$ cat config.mk
export PLATFORM = ihp-sg13g2
export DESIGN_NAME = edge_pair_gen
export DESIGN_NICKNAME = d
export VERILOG_FILES = /design/src/rtl/lfsr_comp_pkg.sv /design/src/rtl/edge_thresh_reg.sv /design/src/rtl/edge_pair_gen.sv
export SDC_FILE = /design/constraint.sdc
export NUM_CORES = 1
export LEC_CHECK = 0
export BUFFER_PORTS_ARGS = -buffer_cell sg13g2_buf_2
export CELL_PAD_IN_SITES_DETAIL_PLACEMENT = 1
export CELL_PAD_IN_SITES_GLOBAL_PLACEMENT = 2
export CORE_MARGIN = 25
export CORE_UTILIZATION = 38
export CTS_CLUSTER_SIZE = 5
export DETAILED_ROUTE_END_ITERATION = 10
export PLACE_DENSITY = 0.9
export SYNTH_ARGS = -nofsm -noshare
export SYNTH_HDL_FRONTEND = slang
export SYNTH_SLANG_ARGS = --single-unit
$ cat constraint.sdc
create_clock -name clk -period 1.5 [get_ports clk]
set_clock_uncertainty 0.15 [all_clocks]
set_input_delay 0.225 -clock clk [delete_from_list [all_inputs] [get_ports clk]]
set_output_delay 0.225 -clock clk [all_outputs]
set_load 0.05 [all_outputs]
$ cat src/rtl/lfsr_comp_pkg.sv
// lfsr_comp_pkg: shared types and defaults for the x/y edge generator and its resolver benches
package lfsr_comp_pkg;
    localparam int VAL_W_DEF   = 4;
    localparam int GAP_CYC_DEF = 2;
    typedef enum logic [1:0] {IDLE, CLEAR, RUN} edge_gen_state_t;
endpackage

$ cat src/rtl/edge_thresh_reg.sv
// edge_thresh_reg: one edge channel; latches a value and drives a registered step edge once k >= value
//   load_i : latch val_i (handshake cycle)
//   k_i    : next-cycle run count
//   run_i  : next cycle is a RUN cycle (edge forced low otherwise)
//   edge_o : registered step edge
module edge_thresh_reg #(
    parameter int VAL_W = 4
) (
    input  logic             clk,
    input  logic             rst_b,
    input  logic             load_i,
    input  logic [VAL_W-1:0] val_i,
    input  logic [VAL_W-1:0] k_i,
    input  logic             run_i,
    output logic             edge_o
);
    logic [VAL_W-1:0] val_q, val_d;
    logic             edge_q, edge_d;
    always_comb begin
        val_d  = load_i ? val_i : val_q;
        edge_d = run_i && (k_i >= val_q);
    end
    always_ff @(posedge clk or negedge rst_b) begin
        if (!rst_b) begin
            val_q  <= '0;
            edge_q <= 1'b0;
        end else begin
            val_q  <= val_d;
            edge_q <= edge_d;
        end
    end
    assign edge_o = edge_q;
endmodule

$ cat src/rtl/edge_pair_gen.sv
// edge_pair_gen: converts an accepted x/y value pair into two step edges inside a CLEAR+RUN frame
//   in_valid/in_ready : pair handshake, accepted only in IDLE
//   x_val/y_val       : edge offsets within RUN
//   x_edge/y_edge     : registered step edges
//   edge_rst_b        : registered active-low clear to the resolver, low during CLEAR
//   frame_done        : one-cycle pulse in the first IDLE cycle after RUN
module edge_pair_gen
    import lfsr_comp_pkg::*;
#(
    parameter int VAL_W   = VAL_W_DEF,
    parameter int GAP_CYC = GAP_CYC_DEF
) (
    input  logic             clk,
    input  logic             rst_b,
    input  logic             in_valid,
    output logic             in_ready,
    input  logic [VAL_W-1:0] x_val,
    input  logic [VAL_W-1:0] y_val,
    output logic             x_edge,
    output logic             y_edge,
    output logic             edge_rst_b,
    output logic             frame_done
);
    localparam int            GW       = $clog2(GAP_CYC + 1);
    localparam logic [GW-1:0] GAP_LAST = GW'(GAP_CYC - 1);

    edge_gen_state_t  state_q, state_d;
    logic [VAL_W-1:0] k_q, k_d;
    logic [GW-1:0]    gap_q, gap_d;
    logic             in_ready_q, edge_rst_b_q, frame_done_q;
    logic             accept, run_d;

    // in_ready_q is only high in IDLE, so it doubles as the accept qualifier
    assign accept = in_valid && in_ready_q;

    always_comb begin
        state_d = state_q;
        k_d     = k_q;
        gap_d   = gap_q;
        case (state_q)
            IDLE: begin
                if (accept) begin
                    state_d = CLEAR;
                    gap_d   = '0;
                end
            end
            CLEAR: begin
                if (gap_q == GAP_LAST) begin
                    state_d = RUN;
                    k_d     = '0;
                end else begin
                    gap_d = gap_q + 1'b1;
                end
            end
            RUN: begin
                if (&k_q) state_d = IDLE;
                else      k_d     = k_q + 1'b1;
            end
            default: state_d = IDLE;
        endcase
        run_d = (state_d == RUN);
    end

    // Outputs are computed from next-state values so every output is a flop
    always_ff @(posedge clk or negedge rst_b) begin
        if (!rst_b) begin
            state_q      <= IDLE;
            k_q          <= '0;
            gap_q        <= '0;
            in_ready_q   <= 1'b0;
            edge_rst_b_q <= 1'b0;
            frame_done_q <= 1'b0;
        end else begin
            state_q      <= state_d;
            k_q          <= k_d;
            gap_q        <= gap_d;
            in_ready_q   <= (state_d == IDLE);
            edge_rst_b_q <= (state_d != CLEAR);
            frame_done_q <= (state_q == RUN) && (state_d == IDLE);
        end
    end

    edge_thresh_reg #(.VAL_W(VAL_W)) u_x (
        .clk(clk), .rst_b(rst_b), .load_i(accept), .val_i(x_val),
        .k_i(k_d), .run_i(run_d), .edge_o(x_edge)
    );
    edge_thresh_reg #(.VAL_W(VAL_W)) u_y (
        .clk(clk), .rst_b(rst_b), .load_i(accept), .val_i(y_val),
        .k_i(k_d), .run_i(run_d), .edge_o(y_edge)
    );

    assign in_ready   = in_ready_q;
    assign edge_rst_b = edge_rst_b_q;
    assign frame_done = frame_done_q;
endmodule

Yosys cells after proc, flatten, opt, wreduce, memory -nomap -nowiden. Index checks and enable logic that the tools add are counted.

$add $sub $neg: 2. Order comparisons: 2. Equal/unequal tests: 7. Muxes and demuxes: 10. Reductions and logical operators: 9.

Operators by type and width (count): 2-to-1 mux 2 bit (5); >= comparator 4 bit (2); 2-to-1 mux 4 bit (2); one-hot mux 4 bit (2 select lines) (1); one-hot mux 2 bit (3 select lines) (1); adder 4 x 1 -> 4 bit, second input constant (1); == test 2 x 1 -> 1 bit, second input constant (2); == test 2 bit, second input constant (2); logical AND 1 bit (4); logical NOT 2 bit (2); inequality test 2 x 1 -> 1 bit, second input constant (2); one-hot mux 2 bit (2 select lines) (1); AND reduction 4 bit (1); AND reduction 3 bit (1); adder 2 x 1 -> 2 bit, second input constant (1); inequality test 2 bit, second input constant (1); nonzero test 2 bit (1).

Register bits: 21. Bits of input ports: 11.

Logic depth before layout (Yosys ltp). Gate-level depths: netlist (run 1).

Depth in word-level cells: 5. Mapped depth: 7. Mapped depth without buffers: 5.

Cells and area by module. From an unflattened synthesis (run 1), not the netlist that was laid out.

Cell total of the unflattened synthesis: 102. Area, all modules: 1868.8 um^2.

By module, submodules not included: edge_pair_gen (times used 1, cells an instance 56, area an instance 983.4 um^2, sequential area each 538.9 um^2); edge_thresh_reg (times used 2, cells an instance 23, area an instance 442.7 um^2, sequential area each 244.9 um^2).

Least setup slack after synthesis (run 1). OpenSTA, ideal clock, no wires.

Path type: reg2reg. From: reg state_q[0]. To: reg u_y.edge_q, in the netlist u_y.edge_o. Data arrival time: 0.921 ns. Data required time: 1.211 ns. Path slack: 0.291 ns. Cell stages (with the launch flop): 7. Path buffers: 1. Clock period less this slack: 1.209 ns. Cell sequence: dfrbpq_1 > nand2b_2 > buf_8 > a21o_1 > a221oi_1 > a221oi_1 > a221oi_1.

Longest elaborated chain between the ends: 4. Elaborated cells between the ends (all ways): 11. Those cells by class: 1 x order compare; 3 x eq/ne; 5 x mux; 2 x reduce/logical.

RTL lines: start: declaration (line edge_pair_gen.sv:27) `edge_gen_state_t state_q, state_d;`; start signal: assignment (line edge_pair_gen.sv:74) `state_q <= state_d;`; == test 2 bit (tied with other cells) (line edge_pair_gen.sv:40) `case (state_q)`; one-hot mux 4 bit (2 select lines) or one-hot mux 2 bit (3 select lines) (tied branches) (line edge_pair_gen.sv:40); >= comparator 4 bit or == test 2 bit (tied branches) (line edge_thresh_reg.sv:21, edge_pair_gen.sv:61); logical AND 1 bit (*) (line edge_thresh_reg.sv:21) `edge_d = run_i && (k_i >= val_q);`; via u_y.edge_d (line edge_thresh_reg.sv:18) `logic edge_q, edge_d;`; end signal: assignment (line edge_thresh_reg.sv:29) `edge_q <= edge_d;`; end: declaration (line edge_thresh_reg.sv:18).

The timed path passes the listed nets; every way through them passes the cells marked *. A chain may end at the register's enable or synchronous reset.

Worst setup path after layout (run 1).
From: reg state_q[1]. To: reg u_x.edge_q, in the netlist u_x.edge_o.

Longest elaborated chain between the ends: 4. Elaborated cells between the ends (all ways): 11. Those cells by class: 1 x order compare; 3 x eq/ne; 5 x mux; 2 x reduce/logical.

RTL lines (line): == test 2 bit (tied with other cells) (edge_pair_gen.sv:40); one-hot mux 4 bit (2 select lines) or one-hot mux 2 bit (3 select lines) (tied branches) (edge_pair_gen.sv:40); >= comparator 4 bit or == test 2 bit (tied branches) (edge_thresh_reg.sv:21, edge_pair_gen.sv:61); logical AND 1 bit (*) (edge_thresh_reg.sv:21); via u_x.edge_d (edge_thresh_reg.sv:18); end signal: assignment (edge_thresh_reg.sv:29); end: declaration (edge_thresh_reg.sv:18).

Marked as above.

==> results.py, run 1 <==
metrics = {
    "status": {
        "outcome": "finished clean",
    },
    "final_layout": {
        "stdcell_count": 132,
        "final_area_um2": 2160,
        "fill_cells": 330,
        "diodes": 0,
        "nNetsFinal": 142,
        "areaGrowthSynthToFinish_pct": 11.8,
        "drive_above_1_share": 0.197,
        "utilization": 0.450,
    },
    "worst_hold_path": {
        "min_path_type": "input port to register",
    },
    "cts": {
        "cts_max_level": 2,
        "cts_tree": "done",
        "ctsHoldBuffers": 0,
        "clock-sinks": 21,
        "cts_buffers": 5,
        "clkLatencyLatePin_ps": 190,
        "clkSlewWorstSetupHoldPaths_ps": 40,
        "cts-root-buf": "buf_4",
        "clk_path_buf_depth": 2,
    },
    "floorplan": {
        "well_tap_count": 0,
        "io_pins": 16,
        "rows": 18,
        "dieWidth_um": 121,
        "start_util": 0.402,
        "die_h_um": 121,
        "core_area_um2": 4800,
        "die-area_um2": 14700,
    },
    "synth": {
        "synth.most_common_cell": "dfrbpq_1",
        "ys.flop_type": "dfrbpq_1",
        "synth_commonest_cells": "21 x dfrbpq_1, 9 x nor3_1, 8 x inv_1, 8 x mux2_1",
        "synthCells": 104,
        "yosysTopAreaCell": "dfrbpq_1",
        "synth.avg_cell_area_um2": 18.6,
        "synth_area_leaders": "dfrbpq_1 53%, mux2_1 7.5%, a221oi_1 5.3%",
        "syn_area_um2": 1930,
        "synth_nets": 115,
        "synth-seq-cells": 21,
        "yosysWarnings": 1,
        "seq_area_frac_synth": 0.532,
        "synth_top_area_share": 0.532,
        "ys_types": 25,
    },
    "setup_path": {
        "cp.arrival_ps": 1270,
        "crit_path_start_kind": "register",
        "cp-end-kind": "register",
        "crit_fanout": 8,
        "crit_required_ps": 1400,
        "worstSetupPathType": "register to register",
    },
    "placed_design": {
        "dp.cells": 121,
        "place.gp.congestion": 0.472,
        "io_buffers": 15,
        "placed_area_um2": 2050,
        "place.detailed.hpwl_um": 2780,
    },
    "route": {
        "wl_per_cell_um": 27.5,
        "wl_um": 3630,
        "vias": 861,
        "firstDrtPassIters": 4,
        "route.top_layer_used": "Metal5",
        "drtAntennaViolNets": 0,
        "route.metal4.wl_um": 108,
        "metal2_length_um": 2090,
        "vias_per_cell": 6.52,
        "wl_metal3_um": 1430,
        "drc": 0,
        "drt-initial-drc-count": 68,
    },
    "grt": {
        "grt_pass1_vias": 896,
        "grt_max_degree": 9,
        "grt_use_total": 0.0373,
        "grt_antenna_before_repair": 0,
        "overflow": 0,
        "grt_pass1_wl_um": 5900,
    },
    "sta": {
        "fin_crit_sh": 0.913,
        "fin_setup_tns_ps": 0,
        "max_slew.worst_pin.slew_ps": 260,
        "maxSlewViolCount": 0,
        "relSlewSlack": 0.896,
        "hold_viol": 0,
        "maxClockFrequency_mhz": 730,
        "rsz0062_at_grt": "false",
        "setup_viol": 0,
        "drv_fanout": 0,
        "period_needed_ps": 1370,
    },
    "pwr": {
        "p_comb_frac": 0.320,
        "clkPwrFrac": 0.116,
        "p_int_mw": 1.53,
        "peakVddDrop_mv": 5.66,
        "power.switching_mw": 0.697,
        "pwr-share-seq": 0.564,
        "swShare": 0.313,
        "leakagePower_nw": 163,
        "p_per_area_nw_per_um2": 1030,
    },
    "flow_run": {
        "maxCapViolCount": 0,
    },
}
[worst max-delay path: stages, from the launching register on]
cell      delay, ps
dfrbpq_1        280
nor2b_2         240
nor2_2           80
a221oi_1        200
a221oi_1        120
a221oi_1        170
[routing by layer]
metal / global-route usage / vias up
Metal1: - / 445
Metal2: 0.104 / 394
Metal3: 0.0516 / 20
Metal4: 0 / 2
Metal5: 0 / -
[path summary, 6_finish.rpt]
check	from	endpoint	slack (ps)	cells past startpoint
setup / recovery	state_q[1]	u_x.edge_o	130	5
hold / removal	x_val[0]	u_x.val_q[0]	80	2
setup reg to reg	state_q[1]	u_x.edge_o	130	5
hold reg to reg	u_x.val_q[3]	u_x.edge_o	170	1
max in group asynchronous	rst_b	state_q[0]	740	2
min in group asynchronous	rst_b	k_q[1]	130	1
[repair_timing]
action                                  in CTS  in global routing
endpoints found under the setup margin       0                  1
gates resized for setup                      0                  0
setup buffers                                0                  3
[layout make-up]
class / count / area [um^2] / share of cell area
clock buffers: 5 / 72.6 / 0.0336
clock inverters: 3 / 16.3 / 0.00756
inverters: 8 / 43.5 / 0.0202
multi-input cells: 72 / 806 / 0.373
flip-flops and latches: 21 / 1030 / 0.476
repair buffers: 23 / 194 / 0.0898
[flip-flops by register name, summed over array words and instances (netlist names)]
name	flops
edge_rst_b	1
frame_done	1
gap_q	2
in_ready	1
k_q	4
state_q	2
u_x.edge_o	1
u_x.val_q	4
u_y.edge_o	1
u_y.val_q	4
[metrics by stage]
stage / power (mW) / hold WS, ps / setup slack, ps
floorplan: 1.79 / 123 / 291
global placement: 1.94 / 155 / 177
detailed placement: 1.97 / 159 / 135
CTS: 2.23 / 71.7 / 130
global route: 2.37 / 66.1 / 7.56
finish: 2.23 / 77.7 / 130
[layout by cell type, fill, tap and decap left out]
cell type   n
nand2b_1    3
mux2_1      8
and2_1      4
dfrbpq_1   21
nor4_2      1
xor2_1      1
a21o_1      3
nand3_1     1
inv_1      11
o21ai_1     6
nor3_2      1
or2_1       1
a21oi_2     1
nand2b_2    1
a221oi_1    7
nor4_1      4
nor2b_1     2
buf_2      15
nor2b_2     1
buf_4       5
nor2_2      1
a21oi_1     7
nand2_1     5
nor3_1      9
nor2_1      5
buf_1       8
[cells by family after synthesis]
group	synth area share
DFF	0.532
xor gates and xnor gates	0.00751
buffers and inverters	0.0507
and+or+nand+nor	0.193
AOI/OAI and AO/OA	0.141
muxes	0.0751
[power groups by stage]
stage	Combinational (mW)	Sequential [mW]	Clock (mW)
finish	0.714	1.26	0.258
global route	0.793	1.29	0.289
CTS	0.703	1.26	0.263
detailed placement	0.698	1.27	0
global placement	0.685	1.25	0
floorplan	0.494	1.30	0
No activity file was read; power rests on OpenSTA's default activity.
==> run 2: changes to the inputs <==
- CORE_ASPECT_RATIO: not set -> 1.1
- CORE_MARGIN: 25 -> not set
==> run 2 against run 1 <==
First-iteration DRC count down 43%; register-to-register slack about the same; via count shrank 2.4%; critical path type unchanged; critical endpoint unchanged; largest power group unchanged.
==> results.py, run 2 (same netlist as run 1, synthesis figures left out) <==
metrics = {
    "status": {
        "outcome": "finished clean",
    },
    "sta": {
        "maxClockFrequency_mhz": 730,
        "period_needed_ps": 1370,
        "relSlewSlack": 0.901,
        "hold_viol": 0,
        "drv_fanout": 0,
        "fin_setup_tns_ps": 0,
        "rsz0062_at_grt": "false",
        "worst_hold_slack_ps": 77.8,
        "fin_crit_sh": 0.913,
        "setup_viol": 0,
        "max_slew.worst_pin.slew_ps": 248,
        "maxSlewViolCount": 0,
    },
    "route": {
        "wl_um": 3420,
        "drtAntennaViolNets": 0,
        "firstDrtPassIters": 4,
        "vias": 840,
        "vias_per_cell": 6.41,
        "drc": 0,
        "wl_per_cell_um": 26.1,
        "drt-initial-drc-count": 39,
    },
    "final_layout": {
        "drive_above_1_share": 0.198,
        "reg_top3": "k_q: 4 flops, u_x.val_q: 4 flops, u_y.val_q: 4 flops",
        "areaGrowthSynthToFinish_pct": 11.5,
        "diodes": 0,
        "stdcell_count": 131,
        "utilization": 0.443,
        "mostFrequentLayoutCell": "dfrbpq_1",
        "final_cell_mix": "21 x dfrbpq_1, 15 x buf_2, 11 x inv_1",
        "nNetsFinal": 141,
    },
    "floorplan": {
        "die_h_um": 110,
        "rows": 19,
        "io_pins": 16,
        "start_util": 0.398,
        "well_tap_count": 0,
        "die-area_um2": 11300,
        "core_area_um2": 4860,
        "dieWidth_um": 103,
    },
    "setup_path": {
        "path_cells": "nor2b_2 -> a21oi_2 -> nor4_1 -> a221oi_1 -> a221oi_1",
        "crit_top_cell": "a221oi_1",
        "slowest_stage": "dfrbpq_1",
        "worstSetupPathType": "register to register",
        "cp.arrival_ps": 1270,
        "crit_fanout": 8,
        "crit_path_start_kind": "register",
        "cpPeakStageDelay_ps": 270,
        "reg2reg_from": "state_q[1]",
        "critPathLaunch": "state_q[1]",
        "crit_required_ps": 1400,
        "cp-end-kind": "register",
    },
    "cts": {
        "cts_max_level": 2,
        "cts_tree": "done",
        "ctsHoldBuffers": 0,
        "clock-sinks": 21,
        "cts-resized-gates": 0,
        "cts-root-buf": "buf_4",
        "clkLatencyLatePin_ps": 190,
        "cts_setup_buffers": 0,
        "clkSlewWorstSetupHoldPaths_ps": 40,
        "clk_path_buf_depth": 2,
        "cts_buffers": 5,
    },
    "pwr": {
        "p_int_mw": 1.53,
        "swShare": 0.311,
        "clkPwrFrac": 0.114,
        "peakVddDrop_mv": 6.20,
        "p_per_area_nw_per_um2": 1030,
        "p_comb_frac": 0.323,
        "power.switching_mw": 0.689,
        "pwr-share-seq": 0.563,
        "leakagePower_nw": 165,
        "finalPower_mw": 2.22,
    },
    "grt": {
        "grt_pass1_vias": 885,
        "grtUsagemetal3": 0.0686,
        "grt_pass1_wl_um": 5660,
        "overflow": 0,
        "grt_max_degree": 9,
        "metal2_usage": 0.121,
        "grt_use_total": 0.0457,
        "grt_antenna_before_repair": 0,
        "metal4_usage": 0,
        "top_usage_layer": "Metal2",
    },
    "worst_hold_path": {
        "min_path_type": "input port to register",
        "min_from": "y_val[1]",
    },
    "flow_run": {
        "maxCapViolCount": 0,
    },
    "placed_design": {
        "io_buffers": 15,
        "dp.cells": 122,
        "place.gp.congestion": 0.488,
        "place.detailed.hpwl_um": 2790,
    },
}
## run 2: cell types whose count changed in the layout (fill, tap and decap cells not counted)
cell   delta
buf_1     -1
## run 2: layout make-up
class,count,area [um^2]
multi-input combinational,72,806
sequential,21,1030
timing repair buffer,22,187
inverter,8,43.5
fill,343,2710
clock inverter,3,16.3
clock buffer,5,72.6
## run 2: final timing paths
kind                                     end  slack [ps]  cells past startpoint
max in group asynchronous             k_q[3]         780                      2
worst max-delay path              u_x.edge_o         130                      5
min in group asynchronous         edge_rst_b         110                      1
worst min-delay path            u_y.val_q[1]          80                      2
worst min register to register    u_x.edge_o         150                      1
worst max register to register    u_x.edge_o         130                      5
## run 2: per-layer routing
metal / routed length [um] / part of all wire
Metal5: 0 / 0
Metal4: 66 / 0.019
Metal3: 1340 / 0.39
Metal2: 2010 / 0.59
## run 2: through the flow
| step | worst slack, ps | instance area [um^2] |
|---|---|---|
| final | 130 | 2150 |
| after global routing | 5.35 | 2150 |
| after CTS | 110 | 2150 |
| after detailed placement | 131 | 2060 |
| after global placement | 153 | 2060 |
| after floorplan | 291 | 1930 |
## run 2: power groups by stage
stage                     logic, mW  registers [mW]  clock network [mW]
after floorplan               0.494            1.30                   0
after global placement        0.686            1.25                   0
after detailed placement      0.711            1.26                   0
after CTS                     0.716            1.26               0.264
after global routing          0.784            1.28               0.287
final                         0.716            1.25               0.253
## run 2: worst max-delay path, delay by kind of cell (launching register included)
family             cells  cell delay [ps]
and+or+nand+nor        2              420
DFF                    1              270
AOI/OAI and AO/OA      3              390
==> run 3: changes to the inputs <==
- MAX_ROUTING_LAYER: not set -> Metal4
- TNS_END_PERCENT: not set -> 50
==> run 3 against run 2 <==
Hold slack about the same; total power about the same; critical path depth unchanged; via count down 1.3%; sequential power about the same; combinational power about the same; non-clock buffer count unchanged; sequential cell count unchanged; highest routed layer unchanged.
==> results.py, run 3 (same netlist as run 1, synthesis figures left out) <==
metrics = {
    "grt": {
        "grt_pass1_vias": 889,
        "overflow": 0,
        "grt_pass1_wl_um": 5660,
        "grt_use_total": 0.0638,
        "grt_antenna_before_repair": 0,
        "grt_max_degree": 9,
    },
    "setup_path": {
        "cp.arrival_ps": 1270,
        "critPathCapture": "u_x.edge_o",
        "crit_required_ps": 1400,
        "cp-end-kind": "register",
        "reg2reg_setup_slack_ps": 130,
        "critPathLaunch": "state_q[1]",
        "worstSetupPathType": "register to register",
        "worstReg2RegEnd": "u_x.edge_o",
        "crit_path_start_kind": "register",
        "reg2reg_from": "state_q[1]",
        "r2r_cells": 5,
        "crit_fanout": 8,
    },
    "flow_run": {
        "maxCapViolCount": 0,
    },
    "floorplan": {
        "rows": 19,
        "dieWidth_um": 103,
        "start_util": 0.398,
        "well_tap_count": 0,
        "core_area_um2": 4860,
        "io_pins": 16,
        "die-area_um2": 11300,
        "die_h_um": 110,
    },
    "cts": {
        "cts-root-buf": "buf_4",
        "clkSlewWorstSetupHoldPaths_ps": 40,
        "cts_tree": "done",
        "clk_path_buf_depth": 2,
        "ctsHoldBuffers": 0,
        "clkLatencyLatePin_ps": 190,
        "cts_buffers": 5,
        "cts_max_level": 2,
        "cts-resized-gates": 0,
        "clock-sinks": 21,
    },
    "final_layout": {
        "areaGrowthSynthToFinish_pct": 11.5,
        "mostFrequentLayoutCell": "dfrbpq_1",
        "final_area_um2": 2150,
        "drive_above_1_share": 0.198,
        "nNetsFinal": 141,
        "reg_top3": "k_q: 4 flops, u_x.val_q: 4 flops, u_y.val_q: 4 flops",
        "diodes": 0,
        "final_cell_mix": "21 x dfrbpq_1, 15 x buf_2, 11 x inv_1",
    },
    "pwr": {
        "peakVddDrop_mv": 6.21,
        "p_per_area_nw_per_um2": 1030,
        "leakagePower_nw": 165,
    },
    "sta": {
        "setup_viol": 0,
        "max_slew.worst_pin.slew_ps": 248,
        "drv_fanout": 0,
        "fin_crit_sh": 0.916,
        "maxSlewViolCount": 0,
        "period_needed_ps": 1370,
        "rsz0062_at_grt": "false",
        "fin_setup_tns_ps": 0,
        "hold_viol": 0,
        "maxClockFrequency_mhz": 728,
        "relSlewSlack": 0.901,
    },
    "worst_hold_path": {
        "min_path_type": "input port to register",
    },
    "placed_design": {
        "place.gp.congestion": 0.602,
        "io_buffers": 15,
        "placed_area_um2": 2060,
        "place.detailed.hpwl_um": 2790,
    },
    "route": {
        "wl_per_cell_um": 26.1,
        "drtAntennaViolNets": 0,
        "wl_um": 3420,
        "vias_per_cell": 6.33,
        "drc": 0,
        "firstDrtPassIters": 4,
        "vias": 829,
        "drt-initial-drc-count": 48,
    },
    "status": {
        "outcome": "finished clean",
    },
}
==> run 3: cell counts in the layout (fill, tap and decap cells not counted) <==
Identical to the previous run, type by type.
==> run 3: per-layer routing <==
layer | share of wire | track usage | routed length (um) | vias up
Metal5 | 0 | - | 0 | -
Metal3 | 0.40 | 0.0686 | 1360 | 15
Metal4 | 0.023 | 0 | 77 | 0
Metal1 | - | - | - | 445
Metal2 | 0.58 | 0.121 | 1990 | 369
==> run 3: stage by stage <==
stage	hold WS (ps)	power, mW	worst slack, ps	std cells	util
floorplan	123	1.79	291	104	-
global placement	152	1.94	153	122	0.423
detailed placement	148	1.98	131	122	0.423
CTS	67.8	2.24	110	130	0.442
global route	59.3	2.35	5.35	131	0.443
finish	77.4	2.22	127	131	0.443
==> run 3: worst min path at each step <==
stage	start	to	slack [ps]	cells past startpoint
2_1_floorplan	u_x.val_q[3]	u_x.edge_o	120	1
3_5_place_dp	u_x.val_q[3]	u_x.edge_o	150	1
5_1_grt	y_val[1]	u_y.val_q[1]	60	2
4_1_cts	y_val[1]	u_y.val_q[1]	70	2
3_3_place_gp	u_x.val_q[3]	u_x.edge_o	150	1
6_report	y_val[1]	u_y.val_q[1]	80	2
==> run 3: layout make-up <==
cell class | instances | area [um^2]
Fill cell | 343 | 2710
Sequential cell | 21 | 1030
Multi-Input combinational cell | 72 | 806
Timing Repair Buffer | 22 | 187
Clock buffer | 5 | 72.6
Inverter | 8 | 43.5
Clock inverter | 3 | 16.3
==> run 3: worst max-delay path, cell delays in order (launching register included) <==
cell and delay (ps):
dfrbpq_1 270, nor2b_2 230, a21oi_2 110, nor4_1 190, a221oi_1 120, a221oi_1 160
==> run 3: what timing repair did <==
item	CTS	global route
hold endpoints to repair	0	0
setup endpoints to repair	0	2
setup buffers	0	1
==> run 3: report_power, final <==
| group | switching (mW) | internal [mW] | total (mW) |
|---|---|---|---|
| registers | 0.154 | 1.10 | 1.25 |
| logic | 0.412 | 0.303 | 0.714 |
| clock network | 0.124 | 0.129 | 0.253 |
